File: src/rtl/crc_stream_engine_pkg.sv
// Shared types and the single-bit CRC division step used by the
// streaming CRC engine and the legacy one-shot generator/verifier.
package crc_stream_engine_pkg;

    localparam int CRC_MAX_W = 64;

    typedef enum logic {
        CRC_GEN = 1'b0,
        CRC_VER = 1'b1
    } crc_mode_e;

    typedef enum logic [1:0] {
        IDLE,
        SHIFT,
        ACCEPT,
        FINISH
    } crc_state_e;

    // One MSB-first division step on a w-bit register held in the low bits.
    function automatic logic [CRC_MAX_W-1:0] crc_bitstep(
        input logic [CRC_MAX_W-1:0] crc,
        input logic                 b,
        input logic [CRC_MAX_W-1:0] poly,
        input int unsigned          w
    );
        logic                 fb;
        logic [CRC_MAX_W-1:0] nxt;
        logic [CRC_MAX_W-1:0] mask;
        fb   = (|(crc & (CRC_MAX_W'(1) << (w - 1)))) ^ b;
        nxt  = (crc << 1) ^ (fb ? poly : '0);
        mask = (CRC_MAX_W'(1) << w) - CRC_MAX_W'(1);
        return nxt & mask;
    endfunction

endpackage

File: src/rtl/crc_stream_engine_step.sv
// Combinational chain of N CRC division steps, consuming the given
// bits MSB first.
module crc_stream_engine_step
    import crc_stream_engine_pkg::*;
#(
    parameter int                   CRC_WIDTH = 8,
    parameter int                   N         = 1,
    parameter logic [CRC_WIDTH-1:0] POLY_LO   = 'h07
) (
    input  logic [CRC_WIDTH-1:0] i_crc,
    input  logic [N-1:0]         i_bits,
    output logic [CRC_WIDTH-1:0] o_crc
);

    logic [CRC_WIDTH-1:0] w_acc;

    always_comb begin
        w_acc = i_crc;
        for (int i = N - 1; i >= 0; i--) begin
            w_acc = CRC_WIDTH'(crc_bitstep(CRC_MAX_W'(w_acc), i_bits[i],
                                           CRC_MAX_W'(POLY_LO), CRC_WIDTH));
        end
        o_crc = w_acc;
    end

endmodule

File: src/rtl/crc_stream_engine.sv
// Streaming CRC generate/verify engine: words arrive over valid/ready and
// are divided MSB first, XOR_OPS_PER_CYCLE bits per clock.
module crc_stream_engine
    import crc_stream_engine_pkg::*;
#(
    parameter int                   DATA_W            = 8,
    parameter int                   CRC_WIDTH         = 8,
    parameter logic [CRC_WIDTH:0]   POLY              = 9'h107,
    parameter logic [CRC_WIDTH-1:0] SEED              = '0,
    parameter logic [CRC_WIDTH-1:0] XOR_OUT           = '0,
    parameter int                   XOR_OPS_PER_CYCLE = 1
) (
    input  logic                 clk,
    input  logic                 rst_n,
    input  logic                 mode_i,
    input  logic                 in_valid,
    output logic                 in_ready,
    input  logic [DATA_W-1:0]    in_data,
    input  logic                 in_last,
    output logic [CRC_WIDTH-1:0] crc_out,
    output logic                 crc_valid,
    output logic                 done,
    output logic                 busy
);

    localparam int OPS   = XOR_OPS_PER_CYCLE;
    localparam int STEPS = DATA_W / OPS;
    localparam int CNT_W = $clog2(STEPS + 1);
    localparam logic [CRC_WIDTH-1:0] POLY_LO = POLY[CRC_WIDTH-1:0];

    crc_state_e           r_state;
    crc_mode_e            r_mode;
    logic [DATA_W-1:0]    r_shift;
    logic [CRC_WIDTH-1:0] r_crc;
    logic [CNT_W-1:0]     r_cnt;
    logic                 r_last;

    logic                 w_xfer;
    logic [CRC_WIDTH-1:0] w_crc_nxt;

    assign w_xfer = in_valid && in_ready;

    crc_stream_engine_step #(
        .CRC_WIDTH (CRC_WIDTH),
        .N         (OPS),
        .POLY_LO   (POLY_LO)
    ) u_step (
        .i_crc  (r_crc),
        .i_bits (r_shift[DATA_W-1 -: OPS]),
        .o_crc  (w_crc_nxt)
    );

    always_ff @(posedge clk) begin
        if (!rst_n) begin
            r_state   <= IDLE;
            r_mode    <= CRC_GEN;
            r_shift   <= '0;
            r_crc     <= SEED;
            r_cnt     <= '0;
            r_last    <= 1'b0;
            crc_out   <= '0;
            crc_valid <= 1'b0;
            done      <= 1'b0;
            busy      <= 1'b0;
            in_ready  <= 1'b1;
        end else begin
            done <= 1'b0;
            unique case (r_state)
                IDLE: begin
                    if (w_xfer) begin
                        r_mode   <= crc_mode_e'(mode_i);
                        r_shift  <= in_data;
                        r_crc    <= SEED;
                        r_cnt    <= CNT_W'(STEPS);
                        r_last   <= in_last;
                        busy     <= 1'b1;
                        in_ready <= 1'b0;
                        r_state  <= SHIFT;
                    end
                end
                SHIFT: begin
                    r_crc   <= w_crc_nxt;
                    r_shift <= r_shift << OPS;
                    r_cnt   <= r_cnt - 1'b1;
                    if (r_cnt == CNT_W'(1)) begin
                        if (r_last) begin
                            r_state <= FINISH;
                        end else begin
                            r_state  <= ACCEPT;
                            in_ready <= 1'b1;
                        end
                    end
                end
                ACCEPT: begin
                    // crc_reg carries across words; only the shifter reloads
                    if (w_xfer) begin
                        r_shift  <= in_data;
                        r_cnt    <= CNT_W'(STEPS);
                        r_last   <= in_last;
                        in_ready <= 1'b0;
                        r_state  <= SHIFT;
                    end
                end
                FINISH: begin
                    crc_out   <= (r_mode == CRC_GEN) ? (r_crc ^ XOR_OUT)
                                                     : r_crc;
                    crc_valid <= (r_mode == CRC_VER) && (r_crc == '0);
                    done      <= 1'b1;
                    busy      <= 1'b0;
                    in_ready  <= 1'b1;
                    r_state   <= IDLE;
                end
                default: r_state <= IDLE;
            endcase
        end
    end

endmodule

File: config.mk
export PLATFORM = ihp-sg13g2
export DESIGN_NAME = crc_stream_engine
export DESIGN_NICKNAME = d
export VERILOG_FILES = /design/src/rtl/crc_stream_engine_pkg.sv /design/src/rtl/crc_stream_engine_step.sv /design/src/rtl/crc_stream_engine.sv
export SDC_FILE = /design/constraint.sdc
export NUM_CORES = 1
export LEC_CHECK = 0
export ABC_AREA = 1
export BUFFER_PORTS_ARGS = -buffer_cell sg13g2_buf_2
export CORE_ASPECT_RATIO = 1.5
export CORE_MARGIN = 20
export CORE_UTILIZATION = 35
export CTS_CLUSTER_DIAMETER = 30
export DETAILED_ROUTE_END_ITERATION = 12
export HOLD_SLACK_MARGIN = 0.06
export PLACE_DENSITY = 0.61
export SETUP_SLACK_MARGIN = 0.05
export SKIP_LAST_GASP = 1
export SLEW_MARGIN = 5
export SYNTH_ARGS = -nofsm -noshare
export SYNTH_HDL_FRONTEND = slang
export SYNTH_SLANG_ARGS = --single-unit
File: constraint.sdc
create_clock -name clk -period 1.04 [get_ports clk]
set_input_delay 0.104 -clock clk [delete_from_list [all_inputs] [get_ports clk]]
set_output_delay 0.104 -clock clk [all_outputs]
set_load 0.005 [all_outputs]
---- Word-level counts from Yosys, hierarchy flattened ----
Index checks and enable logic that the tools add are counted.
W data, S select, Z words.
cells by class
  bitwise operators ....................... 2
  reduce and logical (&&, ||, !) cells .... 15
  muxes and demuxes ....................... 18
  equality and inequality tests ........... 8
  add/subtract/negate cells ............... 1
operators with widths
  cell                   number
  $pmux W8 S2            2
  $mux W8                2
  $reduce_and A2 Y1      6
  $logic_not A8 Y1       1
  $pmux W4 S2            1
  $xor A8 B8 Y8          1
  $mux W1                6
  $ne A2 B2 Y1 const B   3
  $pmux W2 S3            1
  $reduce_bool A2 Y1     3
  $eq A2 B2 Y1 const B   2
  $eq A4 B1 Y1 const B   1
  $mux W2                2
  $mux W4                1
  $sub A4 B1 Y4 const B  1
  $mux W3                1
  $pmux W1 S3            1
  $reduce_and A3 Y1      1
  $eq A2 B1 Y1 const B   1
  $logic_and A1 B1 Y1    2
  $logic_not A2 Y1       1
  $ne A2 B1 Y1 const B   1
  $pmux W1 S2            1
  $reduce_or A2 Y1       1
  $xor A1 B1 Y1          1
storage, ports and cells
  word-level logic and storage cells ...... 55
  bits in registers ....................... 36
  input bits .............................. 13
  output and inout port bits .............. 12

---- Depth between registers and ports, before layout ----
Gate-level depths: netlist of the first run.
  word-level depth ........................ 4
  depth in mapped cells ................... 7
  mapped depth without buffers ............ 7

---- By module ----
Synthesis of the first run repeated with hierarchy kept, for this count alone.
unflattened totals
  cell total of the unflattened synthesis .. 207
  area total of the unflattened synthesis .. 3149.8 um^2
modules (own cells, without submodules)
  module                  instances  sequential area each (um^2)  cells each  area an instance (um^2)
  crc_stream_engine       1          1763.6                       188         3010.1
  crc_stream_engine_step  1          0.0                          19          139.7

---- Worst setup path before layout of the first run ----
No wires, ideal clock.
  kind .................................... flip-flop to flip-flop
  start ................................... reg r_state[0]
  end ..................................... reg r_shift[1]
  arrival time ............................ 0.664 ns
  slack ................................... 0.253 ns
  cell stages (with the launch flop) ...... 7
  data required time ...................... 0.917 ns
  clock period less this slack ............ 0.787 ns
  cell sequence ........................... dfrbpq_1 inv_4 nand3_1 nand2_2 buf_8 o21ai_1 a21oi_1
on the way
  longest elaborated chain between the ends .. 4
  elaborated cells between the ends (all ways) .. 8
  those cells by class .................... eq/ne: 3; mux: 1; reduce/logical: 4
ends and longest elaborated chain
  element                                                              line                     source
  start: declaration                                                   crc_stream_engine.sv:31  crc_state_e r_state;
  start signal: assignment                                             crc_stream_engine.sv:55  r_state <= IDLE;
  start signal: assignment                                             crc_stream_engine.sv:78  r_state <= SHIFT;
  start signal: assignment                                             crc_stream_engine.sv:87  r_state <= FINISH;
  $eq A2 B2 Y1 / $logic_not A2 Y1 (equally long branches)              crc_stream_engine.sv:68  unique case (r_state)
  $reduce_or A2 Y1 (no line)                                           -
  $ne A2 B1 Y1 (no line) / $reduce_bool A2 Y1 (equally long branches)  -
  $reduce_and A2 Y1 (no line)                                          -
  end signal: assignment                                               crc_stream_engine.sv:72  r_shift <= in_data;
  end signal: assignment                                               crc_stream_engine.sv:83  r_shift <= r_shift << OPS;
  end signal: assignment                                               crc_stream_engine.sv:97  r_shift <= in_data;
  end: declaration                                                     crc_stream_engine.sv:33  logic [DATA_W-1:0] r_shift;
Several ways; a longest one is shown, not always the timed one.
A chain may end at the register's enable or synchronous reset.

---- Worst setup path after layout of the first run ----
  start ................................... reg r_state[1]
  end ..................................... reg crc_out[6]
on the way
  longest elaborated chain between the ends .. 1
ends and longest elaborated chain
  element                 line                      source
  $eq A2 B2 Y1            crc_stream_engine.sv:68
  end signal: assignment  crc_stream_engine.sv:105  crc_out <= (r_mode == CRC_GEN) ? (r_crc ^ XOR_OUT)
  end: declaration        crc_stream_engine.sv:20   output logic [CRC_WIDTH-1:0] crc_out,
Every way passes these cells.

==> results of run 1 <==
[power breakdown]
group | internal, W | switching (W)
combinational | 0.000203 | 0.000289
sequential | 0.00208 | 0.0000703
clock | 0.000328 | 0.000330
total | 0.00261 | 0.000689
[per-layer routing]
metal | global-route usage | wire length (um)
Metal5 | 0 | 0
Metal4 | 0 | 56
Metal3 | 0.05643 | 1919
Metal2 | 0.1139 | 2957
[logic make-up (layout without fill, tap and decap cells)]
| family | after synthesis | count (layout) | share of synthesized area |
|---|---|---|---|
| AO/OA/AOI/OAI | 54 | 54 | 0.1557 |
| flip-flops | 36 | 36 | 0.5606 |
| other | 1 | 36 | 0.002307 |
| buffers and inverters | 29 | 76 | 0.07670 |
| AND/OR/NAND/NOR | 80 | 80 | 0.2047 |
[cell usage in the layout, fill, tap and decap left out]
| master | count |
|---|---|
| dfrbpq_1 | 35 |
| nor2_2 | 2 |
| nand3b_1 | 1 |
| nand2_1 | 44 |
| buf_1 | 14 |
| nor2_1 | 7 |
| buf_4 | 10 |
| o21ai_1 | 19 |
| nand2_2 | 1 |
| a21oi_1 | 35 |
| buf_2 | 25 |
| nor4_1 | 1 |
| buf_8 | 1 |
| inv_1 | 25 |
| tiehi | 36 |
| nor2b_1 | 8 |
| inv_4 | 1 |
| nor3_1 | 2 |
| dfrbpq_2 | 1 |
| nand3_1 | 11 |
| nand2b_1 | 3 |
[repair_timing]
item,in CTS,in global routing
endpoints found under the hold margin,0,0
setup buffers,0,4
resized for setup,0,2
endpoints found under the setup margin,0,7
[through the flow]
step	power [W]	instance area, sq um
floorplan	0.002537	3400
global placement	0.002642	3616
detailed placement	0.002645	3616
CTS	0.003309	3769
global route	0.003460	3805
finish	0.003300	3805
[area by class of cell]
| cell class | count | area [sq um] | area share |
|---|---|---|---|
| multi-input cells | 134 | 1134 | 0.2980 |
| tie cells | 36 | 261.3 | 0.06867 |
| inverters | 22 | 125.2 | 0.03290 |
| repair buffers | 41 | 366.5 | 0.09633 |
| clock inverters | 4 | 21.77 | 0.005722 |
| clock buffers | 9 | 130.6 | 0.03433 |
| flip-flops and latches | 36 | 1765 | 0.4640 |
[final timing paths]
path	startpoint	to	slack (ps)	depth (start not counted)
max	r_state[1]$_SDFFE_PN0P_	crc_out[6]$_SDFFE_PN0P_	150	4
min	in_data[0]	r_shift[0]$_SDFFE_PN0P_	70	3
max reg2reg	r_state[1]$_SDFFE_PN0P_	crc_out[6]$_SDFFE_PN0P_	150	4
min reg2reg	crc_out[5]$_SDFFE_PN0P_	crc_out[5]$_SDFFE_PN0P_	290	2
[critical path, cell delays in order (launching register included)]
cell      delay (ps)
dfrbpq_1         220
nand2_1          190
nand2_1           90
buf_1            180
o21ai_1           90
[flip-flops by register name, indices dropped and copies added (netlist names)]
register   cells
busy           1
crc_out        8
r_cnt          4
crc_valid      1
r_state        2
r_shift        8
r_last         1
r_mode         1
done           1
r_crc          8
in_ready       1
==> flow_summary.ini, run 1 <==
[floorplanning]
die_h_um = 156.1
std_cell_rows = 30
initial_core_util = 0.3613
tapcell.inserted = 0
die_area_sq_mm = 0.01833
fp.dieW_um = 117.4
fp.coreArea_sq_mm = 0.008709
ios = 25

[finish]
layout.nets = 293
layout.cells.non_filler = 282
antenna_cells = 0
drive_gt1_frac = 0.1454
fin_util = 0.4369
syn_to_final_growth_pct = 20.93
fillers = 563

[clocking]
cts_made_buffers = 9
cts.clk_slew.worst_paths_ps = 40
clock-sinks = 36
worstSkewPairLatency_ps = 220
cts_tree = built
postCtsHoldBufs = 0
cts-root-buf = buf_4
cts-htree-levels = 3
clk_path_buf_depth = 2

[timing]
worst_slew_pin_slew_ps = 219.9
drv_fanout = 0
fin_crit_ps = 885.3
timing.fmax_mhz = 1130
fin_tns_setup_ps = 0
finalCritPeriodShare = 0.8512
rsz0062_at_grt = no
slew_violations = 0
slew_headroom = 0.9123
holdWs_ps = 69.48
fin_skew_ps = 4.086
fin_ws_ps = 154.7
hold_violations = 0
setup_viol = 0

[drt]
vias = 1394
drt_iter0_drc = 25
drt-vias-per-instance = 4.943
wl_per_cell_um = 17.49
ant_nets = 0
routed_wl_um = 4932
drc = 0
firstDrtPassIters = 4

[logic_synthesis]
netlist_area_sq_mm = 0.003146
synth.distinct_cells = 20
synthTopCellsByArea = dfrbpq_1 56%, nand2_1 10%, a21oi_1 10%
ys_seq_area_frac = 0.5606
yosysTopAreaCell = dfrbpq_1
synth_most_common_cell = nand2_1
ys_warn_count = 1
synth_top_area_share = 0.5606
synthFlopType = dfrbpq_1
syn_avg_cell_area_sq_um = 15.73
synth-seq-cells = 36
synth_cells = 200
netlist_top_cells_count = 44 x nand2_1, 36 x dfrbpq_1, 35 x a21oi_1

[global_routing]
grt_pass1_wl_um = 8013
track_usage = 0.04055
grt_overflow = 0
grt_pass1_vias = 1348
antenna_found_initial = 0
grt_start_max_net_pins = 9

[critical_path]
worstPathMaxFanout = 7
critPathKind = reg -> reg
start_kind = register
critPathRequiredTime_ps = 1140
crit_arrival_ps = 990
end_kind = register

[power_and_ir_drop]
power.leakage_nw = 315.4
ir_drop_mv = 9.795
powerDensity_mw_per_mm2 = 867.3

[worst_hold_path]
hold_path.class = in -> reg

[placed_design]
place.gp.congestion = 0.4760
io_buffers = 24
dp.cells = 265
dp_worst_setup_slack_ps = 129.2
hpwl_um = 3776

[outcome]
status = finished clean

[flow_run]
maxCapViolations = 0
Power figures use the tool's default switching activity.
==> run 2: changes to the inputs <==
RECOVER_POWER = 50   (was unset)
==> flow_summary.ini, run 2 (synthesized netlist as in run 1, its figures left out) <==
[critical_path]
cp.depth = 7
critPathMaxStageDelay_ps = 210
crit_buf_inv = 3
reg2reg_setup_slack_ps = 130
crit_arrival_ps = 1010
crit_chain = inv_4 > nor2_2 > buf_1 > buf_1 > nand2b_1 > nand3_1 > a21oi_1
critPathRequiredTime_ps = 1140
crit_end = r_cnt[3]$_SDFFE_PN0P_
ff2ff_path_depth = 7
cp_common_cell = buf_1
startpoint = r_state[0]$_SDFFE_PN0P_
critPathTopFamily = buffers and inverters
end_kind = register
worstReg2RegEnd = r_cnt[3]$_SDFFE_PN0P_
start_kind = register
worstPathMaxFanout = 6
r2r-start = r_state[0]$_SDFFE_PN0P_
critPathKind = reg -> reg
slowest_stage = dfrbpq_2

[floorplanning]
fp.coreArea_sq_mm = 0.008709
std_cell_rows = 30
die_area_sq_mm = 0.01833
die_h_um = 156.1
tapcell.inserted = 0
ios = 25
initial_core_util = 0.3613
fp.dieW_um = 117.4

[global_routing]
grt_start_max_net_pins = 9
grt_overflow = 0
track_usage = 0.04055
antenna_found_initial = 0
grt_pass1_wl_um = 8013
grt_pass1_vias = 1348

[placed_design]
hpwl_um = 3776
io_buffers = 24
dp_worst_setup_slack_ps = 129.2
place.gp.congestion = 0.4760

[worst_hold_path]
hold_path.class = in -> reg
min_path_cells = 3

[timing]
hold_violations = 0
timing.fmax_mhz = 1100
fin_skew_ps = 5.222
setup_viol = 0
fin_tns_setup_ps = 0
fin_ws_ps = 130.8
drv_fanout = 0
slew_violations = 0
finalCritPeriodShare = 0.8742
rsz0062_at_grt = no
worst_slew_pin_slew_ps = 216.9
fin_crit_ps = 909.2
slew_headroom = 0.9135

[drt]
firstDrtPassIters = 4
routed_wl_um = 4899
ant_nets = 0
vias = 1387
drc = 0
drt_iter0_drc = 21
wl_per_cell_um = 17.37
drt-vias-per-instance = 4.918

[clocking]
cts_tree = built
clk_path_buf_depth = 2
cts.clk_slew.worst_paths_ps = 40
cts_made_buffers = 9
clock-sinks = 36
cts-htree-levels = 3
cts-root-buf = buf_4
worstSkewPairLatency_ps = 230

[outcome]
status = finished clean

[power_and_ir_drop]
powerDensity_mw_per_mm2 = 871.5
ir_drop_mv = 9.789
power.leakage_nw = 315.1

[finish]
final_cell_mix = 44 x nand2_1, 36 x tiehi, 35 x a21oi_1, 35 x dfrbpq_1, 27 x buf_1
fin_util = 0.4342
final_common_cell = nand2_1
syn_to_final_growth_pct = 20.18
fillers = 567
antenna_cells = 0
layout.nets = 293
drive_gt1_frac = 0.09929
largest_registers = crc_out: 8 flops, r_crc: 8 flops, r_shift: 8 flops

[flow_run]
maxCapViolations = 0
-- run 2: cell types whose count changed in the layout (fill, tap and decap cells not counted) --
cell,change
buf_2,-13
buf_1,+13
-- run 2: how the worst min path moves through the flow --
stage / start / end / slack (ps)
4_1_cts: in_data[0] / r_shift[0]$_SDFFE_PN0P_ / 70
2_1_floorplan: in_data[0] / r_shift[0]$_SDFFE_PN0P_ / 220
6_report: in_data[0] / r_shift[0]$_SDFFE_PN0P_ / 80
5_1_grt: mode_i / r_mode$_SDFFE_PN0P_ / 70
3_3_place_gp: crc_out[5]$_SDFFE_PN0P_ / crc_out[5]$_SDFFE_PN0P_ / 280
3_5_place_dp: busy$_SDFFE_PN0P_ / busy$_SDFFE_PN0P_ / 280
-- run 2: power breakdown --
group	internal [W]	total (W)	switching, W
clock network	0.000328	0.000661	0.000332
registers	0.00208	0.00215	0.0000700
logic	0.000197	0.000485	0.000288
-- run 2: metrics by stage --
| step | hold WS, ps | power (W) | instances | instance area, sq um |
|---|---|---|---|---|
| final | 75.60 | 0.003295 | 282 | 3781 |
| after global routing | 65.52 | 0.003455 | 282 | 3781 |
| after CTS | 67.95 | 0.003309 | 278 | 3769 |
| after detailed placement | 284.0 | 0.002645 | 265 | 3616 |
| after global placement | 279.5 | 0.002642 | 265 | 3616 |
| after floorplan | 218.5 | 0.002537 | 235 | 3400 |
-- run 2: per-layer routing --
metal | routed length [um] | track usage | vias up
Metal1 | - | - | 810
Metal2 | 2964 | 0.1139 | 573
Metal3 | 1910 | 0.05643 | 4
Metal4 | 25 | 0 | 0
Metal5 | 0 | 0 | -
-- run 2: cell type report --
type                       instances  area (sq um)  area share
sequential                        36          1765      0.4669
multi-input combinational        134          1134      0.2999
timing repair buffer              41         342.9     0.09069
tie                               36         261.3     0.06910
clock buffer                       9         130.6     0.03455
inverter                          22         125.2     0.03311
clock inverter                     4         21.77    0.005758
-- run 2: worst register-to-register path: stages (launching register included) --
cell and delay [ps]:
dfrbpq_2 210, inv_4 40, nor2_2 100, buf_1 140, buf_1 130, nand2b_1 70, nand3_1 50, a21oi_1 60
-- run 2: timing repair --
action                                  in CTS  in global routing
setup buffers                                0                  4
endpoints found under the setup margin       0                  7
hold buffers                                 0                  0
gates resized for setup                      0                  2
==> run 3: changes to the inputs <==
MAX_ROUTING_LAYER = Metal4   (was unset)
==> flow_summary.ini, run 3 (synthesized netlist as in run 1, its figures left out) <==
[power_and_ir_drop]
pwr-share-comb = 0.147
powerDensity_mw_per_mm2 = 869.9
pwr-share-clk = 0.199
pwr-share-seq = 0.654
ir_drop_mv = 9.743
switching_share = 0.2080
intPower_w = 0.002605
power.leakage_nw = 315.1
switchingPower_w = 0.0006840

[critical_path]
worstPathMaxFanout = 6
slowest_stage = dfrbpq_2
crit_chain = inv_4 > nor2_2 > buf_1 > buf_1 > nand2b_1 > nand3_1 > a21oi_1
end_kind = register
critPathKind = reg -> reg
cp_common_cell = buf_1
critPathMaxStageDelay_ps = 210
crit_arrival_ps = 1010
critPathRequiredTime_ps = 1140
critPathTopFamily = buffers and inverters
crit_buf_inv = 3
start_kind = register

[floorplanning]
fp.dieW_um = 117.4
std_cell_rows = 30
ios = 25
die_area_sq_mm = 0.01833
fp.coreArea_sq_mm = 0.008709
initial_core_util = 0.3613
tapcell.inserted = 0
die_h_um = 156.1

[timing]
fin_crit_ps = 905.2
finalCritPeriodShare = 0.8704
worst_slew_pin_slew_ps = 216.7
fin_ws_ps = 134.8
slew_headroom = 0.9136
holdWs_ps = 71.25
rsz0062_at_grt = no
fin_skew_ps = 2.220
timing.fmax_mhz = 1105
setup_viol = 0
hold_violations = 0
fin_tns_setup_ps = 0
slew_violations = 0
drv_fanout = 0

[global_routing]
antenna_found_initial = 0
grt_overflow = 0
grt_pass1_vias = 1370
grt_pass1_wl_um = 8006
track_usage = 0.05673
grt_start_max_net_pins = 9

[worst_hold_path]
hold_path.class = in -> reg

[finish]
final_cell_mix = 44 x nand2_1, 36 x tiehi, 35 x a21oi_1, 35 x dfrbpq_1, 27 x buf_1
fin_util = 0.4342
multi_input_area_sq_mm = 0.001134
register_area_sq_mm = 0.001765
syn_to_final_growth_pct = 20.18
antenna_cells = 0
final_common_cell = nand2_1
fillers = 567
largest_registers = crc_out: 8 flops, r_crc: 8 flops, r_shift: 8 flops
drive_gt1_frac = 0.09929
layout.nets = 293

[drt]
dr_wl_metal3_um = 1930
routed_wl_um = 4904
metal2_length_um = 2961
vias = 1399
firstDrtPassIters = 4
drt_iter0_drc = 37
ant_nets = 0
drt-vias-per-instance = 4.961
metal4_length_um = 12
drc = 0
wl_per_cell_um = 17.39

[clocking]
cts.clk_slew.worst_paths_ps = 40
clock-sinks = 36
cts-htree-levels = 3
cts_tree = built
worstSkewPairLatency_ps = 220
cts-root-buf = buf_4
cts_made_buffers = 9
postCtsHoldBufs = 0
clk_path_buf_depth = 2

[placed_design]
place.gp.congestion = 0.5870
io_buffers = 24
dp_worst_setup_slack_ps = 129.2
hpwl_um = 3776

[outcome]
status = finished clean

[flow_run]
maxCapViolations = 0
-- run 3: routing by layer --
layer   vias up  track usage  share of wire
Metal1      811            -              -
Metal2      584       0.1139           0.60
Metal3        4      0.05643           0.39
Metal4        0            0         0.0024
Metal5        -            -              0
-- run 3: layout make-up --
class,instances,area share
inverters,22,0.03311
repair buffers,41,0.09069
clock inverters,4,0.005758
flip-flops and latches,36,0.4669
multi-input cells,134,0.2999
tie cells,36,0.06910
clock buffers,9,0.03455
-- run 3: path summary, 6_finish.rpt --
kind	startpoint	end	slack, ps	depth (start not counted)
min	in_data[0]	r_shift[0]$_SDFFE_PN0P_	70	3
max	r_state[0]$_SDFFE_PN0P_	r_cnt[3]$_SDFFE_PN0P_	130	7
max reg2reg	r_state[0]$_SDFFE_PN0P_	r_cnt[3]$_SDFFE_PN0P_	130	7
min reg2reg	crc_out[5]$_SDFFE_PN0P_	crc_out[5]$_SDFFE_PN0P_	290	2
-- run 3: tightest hold or removal path: cells and delay by family --
family	cells	cell delay [ps]
AO/OA/AOI/OAI	1	60
buffers and inverters	1	60
AND/OR/NAND/NOR	1	40
-- run 3: power by group through the flow --
stage                     clock, W  combinational (W)  sequential (W)
after floorplan                  0           0.000384         0.00215
after global placement           0           0.000472         0.00217
after detailed placement         0           0.000473         0.00217
after CTS                 0.000683           0.000477         0.00215
after global routing      0.000737           0.000554         0.00216
final                     0.000655           0.000485         0.00215
-- run 3: metrics by stage --
| stage | power, W | cells | instance area (sq um) |
|---|---|---|---|
| 2_1_floorplan | 0.002537 | 235 | 3400 |
| 3_3_place_gp | 0.002642 | 265 | 3616 |
| 3_5_place_dp | 0.002645 | 265 | 3616 |
| 4_1_cts | 0.003309 | 278 | 3769 |
| 5_1_grt | 0.003455 | 282 | 3781 |
| 6_report | 0.003289 | 282 | 3781 |
-- run 3: what timing repair did --
action | 4_1_cts | 5_1_grt
setup endpoints to repair | 0 | 7
endpoints found under the hold margin | 0 | 0
setup buffers | 0 | 4
gates resized for setup | 0 | 2
